[src/rtl/stacked_regfile_pkg.sv]
// rtl/stacked_regfile_pkg.sv - shared constants and types for the integer register file
// Optional feature macro: STACKED_REGFILE_WRITE_BYPASS_EN (write-to-read forwarding)
package stacked_regfile_pkg;

   localparam int WIDTH_C  = 32;
   localparam int ADDR_W_C = 5;
   localparam int NREGS_C  = 2 ** ADDR_W_C;

   typedef logic [WIDTH_C-1:0]  reg_t;
   typedef logic [ADDR_W_C-1:0] addr_t;

   // Register x0 is hardwired to zero in the RISC-V integer file
   function automatic logic is_x0(input addr_t addr);
      return (addr == '0);
   endfunction

endpackage

[src/rtl/stacked_regfile_rdport.sv]
// rtl/stacked_regfile_rdport.sv - one combinational read port with x0 masking and optional bypass
// Optional feature macro: STACKED_REGFILE_WRITE_BYPASS_EN (forward i_w_data on address match)
module stacked_regfile_rdport
   import stacked_regfile_pkg::*;
#(
   parameter int WIDTH  = WIDTH_C,
   parameter int ADDR_W = ADDR_W_C
) (
   input  logic              i_reset,
   input  logic [ADDR_W-1:0] i_rd_addr,
   input  logic [WIDTH-1:0]  i_rd_raw,
   input  logic              i_w_ena,
   input  logic [ADDR_W-1:0] i_w_addr,
   input  logic [WIDTH-1:0]  i_w_data,
   output logic [WIDTH-1:0]  o_rd_data
);

   logic addr_is_zero;

   assign addr_is_zero = (i_rd_addr == '0);

`ifdef STACKED_REGFILE_WRITE_BYPASS_EN
   logic bypass_hit;

   // A write landing on this address this cycle is forwarded so the consumer sees it with zero latency
   always_comb begin
      bypass_hit = i_w_ena && i_reset && (i_w_addr == i_rd_addr) && !addr_is_zero;
      o_rd_data  = '0;
      if (addr_is_zero) begin
         o_rd_data = '0;
      end else if (bypass_hit) begin
         o_rd_data = i_w_data;
      end else begin
         o_rd_data = i_rd_raw;
      end
   end
`else
   // Write-side inputs only matter for forwarding; sink them so the port stays uniform across builds
   logic unused_wr_sink;
   assign unused_wr_sink = &{1'b0, i_reset, i_w_ena, i_w_addr, i_w_data};

   // Stored value is shown until the write edge; x0 always reads zero
   always_comb begin
      o_rd_data = '0;
      if (!addr_is_zero) begin
         o_rd_data = i_rd_raw;
      end
   end
`endif

endmodule

[src/rtl/stacked_regfile.sv]
// rtl/stacked_regfile.sv - 32x32 integer register file, two read ports, one write port
// Optional feature macro: STACKED_REGFILE_WRITE_BYPASS_EN (write-to-read forwarding in the read ports)
module stacked_regfile
   import stacked_regfile_pkg::*;
#(
   parameter int WIDTH  = WIDTH_C,
   parameter int ADDR_W = ADDR_W_C
) (
   input  logic              i_clk,
   input  logic              i_reset,
   input  logic [ADDR_W-1:0] i_a_addr,
   input  logic [ADDR_W-1:0] i_b_addr,
   input  logic              i_w_ena,
   input  logic [ADDR_W-1:0] i_w_addr,
   input  logic [WIDTH-1:0]  i_w_data,
   output logic [WIDTH-1:0]  o_a_data,
   output logic [WIDTH-1:0]  o_b_data
);

   localparam int NREGS = 2 ** ADDR_W;

   logic [WIDTH-1:0] regs_q [NREGS];
   logic [WIDTH-1:0] regs_d [NREGS];
   logic [WIDTH-1:0] a_raw;
   logic [WIDTH-1:0] b_raw;

   // Next-state of the array: only the addressed register changes, and x0 never takes a write
   always_comb begin
      for (int i = 0; i < NREGS; i++) begin
         regs_d[i] = regs_q[i];
      end
      if (i_w_ena && (i_w_addr != '0)) begin
         regs_d[i_w_addr] = i_w_data;
      end
   end

   // Storage: asynchronous clear dominates, so writes are lost while reset is held
   always_ff @(posedge i_clk or negedge i_reset) begin
      if (!i_reset) begin
         for (int i = 0; i < NREGS; i++) begin
            regs_q[i] <= '0;
         end
      end else begin
         for (int i = 0; i < NREGS; i++) begin
            regs_q[i] <= regs_d[i];
         end
      end
   end

   // Raw array lookup for each port; masking and forwarding happen in the port modules
   always_comb begin
      a_raw = regs_q[i_a_addr];
      b_raw = regs_q[i_b_addr];
   end

   stacked_regfile_rdport #(
      .WIDTH  (WIDTH),
      .ADDR_W (ADDR_W)
   ) u_rdport_a (
      .i_reset   (i_reset),
      .i_rd_addr (i_a_addr),
      .i_rd_raw  (a_raw),
      .i_w_ena   (i_w_ena),
      .i_w_addr  (i_w_addr),
      .i_w_data  (i_w_data),
      .o_rd_data (o_a_data)
   );

   stacked_regfile_rdport #(
      .WIDTH  (WIDTH),
      .ADDR_W (ADDR_W)
   ) u_rdport_b (
      .i_reset   (i_reset),
      .i_rd_addr (i_b_addr),
      .i_rd_raw  (b_raw),
      .i_w_ena   (i_w_ena),
      .i_w_addr  (i_w_addr),
      .i_w_data  (i_w_data),
      .o_rd_data (o_b_data)
   );

endmodule

[config.mk]
export PLATFORM = ihp-sg13g2
export DESIGN_NAME = stacked_regfile
export DESIGN_NICKNAME = d
export VERILOG_FILES = /design/src/rtl/stacked_regfile_pkg.sv /design/src/rtl/stacked_regfile_rdport.sv /design/src/rtl/stacked_regfile.sv
export SDC_FILE = /design/constraint.sdc
export NUM_CORES = 2
export LEC_CHECK = 0
export BUFFER_PORTS_ARGS = -buffer_cell sg13g2_buf_2
export CORE_UTILIZATION = 62
export DETAILED_ROUTE_END_ITERATION = 10
export PLACE_DENSITY = 0.82
export SLEW_MARGIN = 20
export SYNTH_ARGS = -nofsm -noshare
export SYNTH_HDL_FRONTEND = slang
export SYNTH_SLANG_ARGS = --single-unit
[constraint.sdc]
create_clock -name i_clk -period 1.5 [get_ports i_clk]
set_input_delay 0.3 -clock i_clk [delete_from_list [all_inputs] [get_ports i_clk]]
set_output_delay 0.3 -clock i_clk [all_outputs]
set_load 0.02 [all_outputs]
==> flow_summary.toml <==
[floorplan]
die_area_um2 = 193000
die_y_um = 439
fp.coreArea_um2 = 162000
initial_utilization_pct = 62.6
n_tap_cell = 0
die_x_um = 439
design.portCount = 114
rows = 106

[clock_network]
htree_num_levels = 5
clockRootBuffer = "buf_16"
clk_latency_ns = 0.40
numCtsBuffers = 173
cts_tree = "done"
cts.hold.buffers_added = 0
cts_sinks = 992
clk_path_buf_depth = 4
clk_pin_slew_ns = 0.03

[sta]
postLayoutSetupSlackWorst_ns = -0.631
rsz0062_at_grt = "yes"
period_needed_ns = 2.13
max_freq_mhz = 469
slew_headroom_pct = 80.9
finalMaxSlewViolations = 0
drv_fanout = 1
skew_ns = 0
final-setup-viol-count = 64
hold_viol = 0
worst_slew_pin_slew_ns = 0.479
timing.final.crit_share_pct = 142

[worst_setup_path]
critical_path.max_fanout = 3
cp-start-kind = "register"
worstPathCellList = "mux4_1, and2_1, a21oi_1, a221oi_1, buf_4, buf_8"
critical-path-max-stage-delay_ns = 0.42
cp.arrival_ns = 1.83
end_kind = "output pin"
worstPathRequired_ns = 1.20
critPathSlowestCell = "a221oi_1"
criticalPathCategory = "register to output pin"

[routing]
dr_wl_metal4_mm = 41.5
viasPerCell = 9.26
wl_per_cell_um = 63.2
wl_metal3_mm = 122
wl_metal2_mm = 137
drc = 0
vias = 44400
first_pass_iters = 5
routed_wl_mm = 303
dr.first_iter.drc_count = 5663
ant_nets = 0

[placement]
preCtsSetupSlack_ns = -0.624
portBuffers = 113
dp_hpwl_mm = 176
place.gp.congestion = 0.509

[run_status]
status = "complete, but fails checks"
violations = "fanout limit, setup timing"

[logic_synthesis]
ys_seq_elements = 992
syn_nets = 3793
syn_inst = 3743
ys_types = 33
synth_flop_cell = "dfrbpq_1"
mappedNetlistArea_um2 = 101000
postSynthAreaPerCell_um2 = 27.0
ys_warn_count = 1
ys_seq_area_share_pct = 48.0

[pwr]
powerDensity_nw_per_um2 = 695
irDropWorstVdd_mv = 30.3
leakage_uw = 3.87

[global_routing]
grt_overflow_total = 0
grt_usage_pct = 17.9
busiest_layer = "Metal2"
use_metal2_pct = 43.4
grt_pass1_wl_mm = 386
grt_pass1_vias = 41100
grtUsagemetal3_pct = 27.2
metal4_usage_pct = 2.77
grt_max_degree = 17
antenna_found_initial = 0

[cells_and_area]
largest-register = "regs_q"
diodes = 0
nNetsFinal = 4845
final_layout_size_suffix_gt1_share_pct = 29.9
area_growth_pct = 22.6
final_util_pct = 76.8
reg.largest.list = "regs_q x992"
largest_reg_flops = 992

[min_path]
hp-class = "input port to register"

[job]
maxCapViolations = 0
-- layout by cell type (no fill, tap or decap), types with 88 or more instances in the layout --
master    synthesis  layout
mux2_1         1163    1160
dfrbpq_1        992     741
buf_1            78     540
mux4_1          438     438
buf_8           199     327
buf_16           14     322
buf_2            39     253
dfrbpq_2          0     251
a22oi_1          96      96
buf_4           116      88
-- logic make-up (layout without fill, tap and decap cells) --
| kind of cell | Yosys count | after routing | share of synthesized area (%) |
|---|---|---|---|
| compound gates | 283 | 283 | 3.03 |
| mux | 1603 | 1603 | 37.4 |
| simple gates | 380 | 380 | 3.19 |
| buf+inv | 485 | 1539 | 8.33 |
| flops | 992 | 992 | 48.0 |
-- report_power, final --
| part | total (uW) | switching [uW] | internal (uW) |
|---|---|---|---|
| registers | 46300 | 3460 | 42800 |
| clock network | 26300 | 9090 | 17200 |
| logic | 13600 | 5610 | 7960 |
| total | 86100 | 18200 | 68000 |
-- Yosys cell counts (39+ instances only) --
cell,n,area [um^2]
buf_4,116,1680
mux2_1,1163,21100
buf_1,78,566
a21oi_1,54,490
nor2_1,113,820
nor3_1,87,789
nand2_1,42,305
a221oi_1,60,871
mux4_1,438,16700
a22oi_1,96,1040
dfrbpq_1,992,48600
and2_1,49,445
buf_8,199,4690
o21ai_1,73,662
buf_2,39,354
-- layout make-up --
cell class | count | area (um^2)
Clock buffer | 177 | 8030
Fill cell | 4731 | 37600
Inverter | 9 | 61.7
Multi-Input combinational cell | 2266 | 45100
Sequential cell | 992 | 49100
Timing Repair Buffer | 1353 | 21800
-- layer usage --
metal   up-vias  share of wire (%)
Metal2    22300                 45
Metal5        -               0.66
Metal4      195                 14
Metal1    17600                  -
Metal3     4296                 40
-- through the flow --
step | TNS [ns] | hold slack, ns | power, uW | instance area (um^2) | instances
3_3_place_gp | -21.86 | 0.318 | 55800 | 109000 | 4424
2_1_floorplan | 0 | 0.307 | 52500 | 101000 | 3743
3_5_place_dp | -24.14 | 0.322 | 56300 | 109000 | 4427
5_1_grt | -23.25 | 0.0154 | 87300 | 124000 | 4797
4_1_cts | -15.91 | 0.0110 | 83000 | 122000 | 4701
6_report | -17.59 | 0.128 | 86100 | 124000 | 4797
-- critical path: cells and delay by family, from the launching register on --
| family | cells | cell delay, ns |
|---|---|---|
| DFF | 1 | 0.22 |
| muxes | 1 | 0.24 |
| buffers and inverters | 2 | 0.31 |
| and+or+nand+nor | 1 | 0.16 |
| AOI/OAI and AO/OA | 2 | 0.49 |
-- what timing repair did --
item	4_1_cts	5_1_grt
gates resized for setup	563	251
setup buffers	108	113
endpoints found under the setup margin	64	64
pin swaps	144	155
-- path summary, 6_finish.rpt --
kind | cells past startpoint | slack [ns] | startpoint | to
min in group asynchronous | 3 | 0.30 | i_reset | regs_q[641]
worst min register to register | 1 | 0.33 | regs_q[406] | regs_q[406]
worst max-delay path | 6 | -0.63 | regs_q[144] | o_b_data[16]
worst max register to register | 3 | 0.87 | regs_q[392] | regs_q[392]
max in group asynchronous | 5 | 0.68 | i_reset | regs_q[116]
worst min-delay path | 2 | 0.13 | i_w_data[4] | regs_q[708]
(Power assumes the default switching activity.)
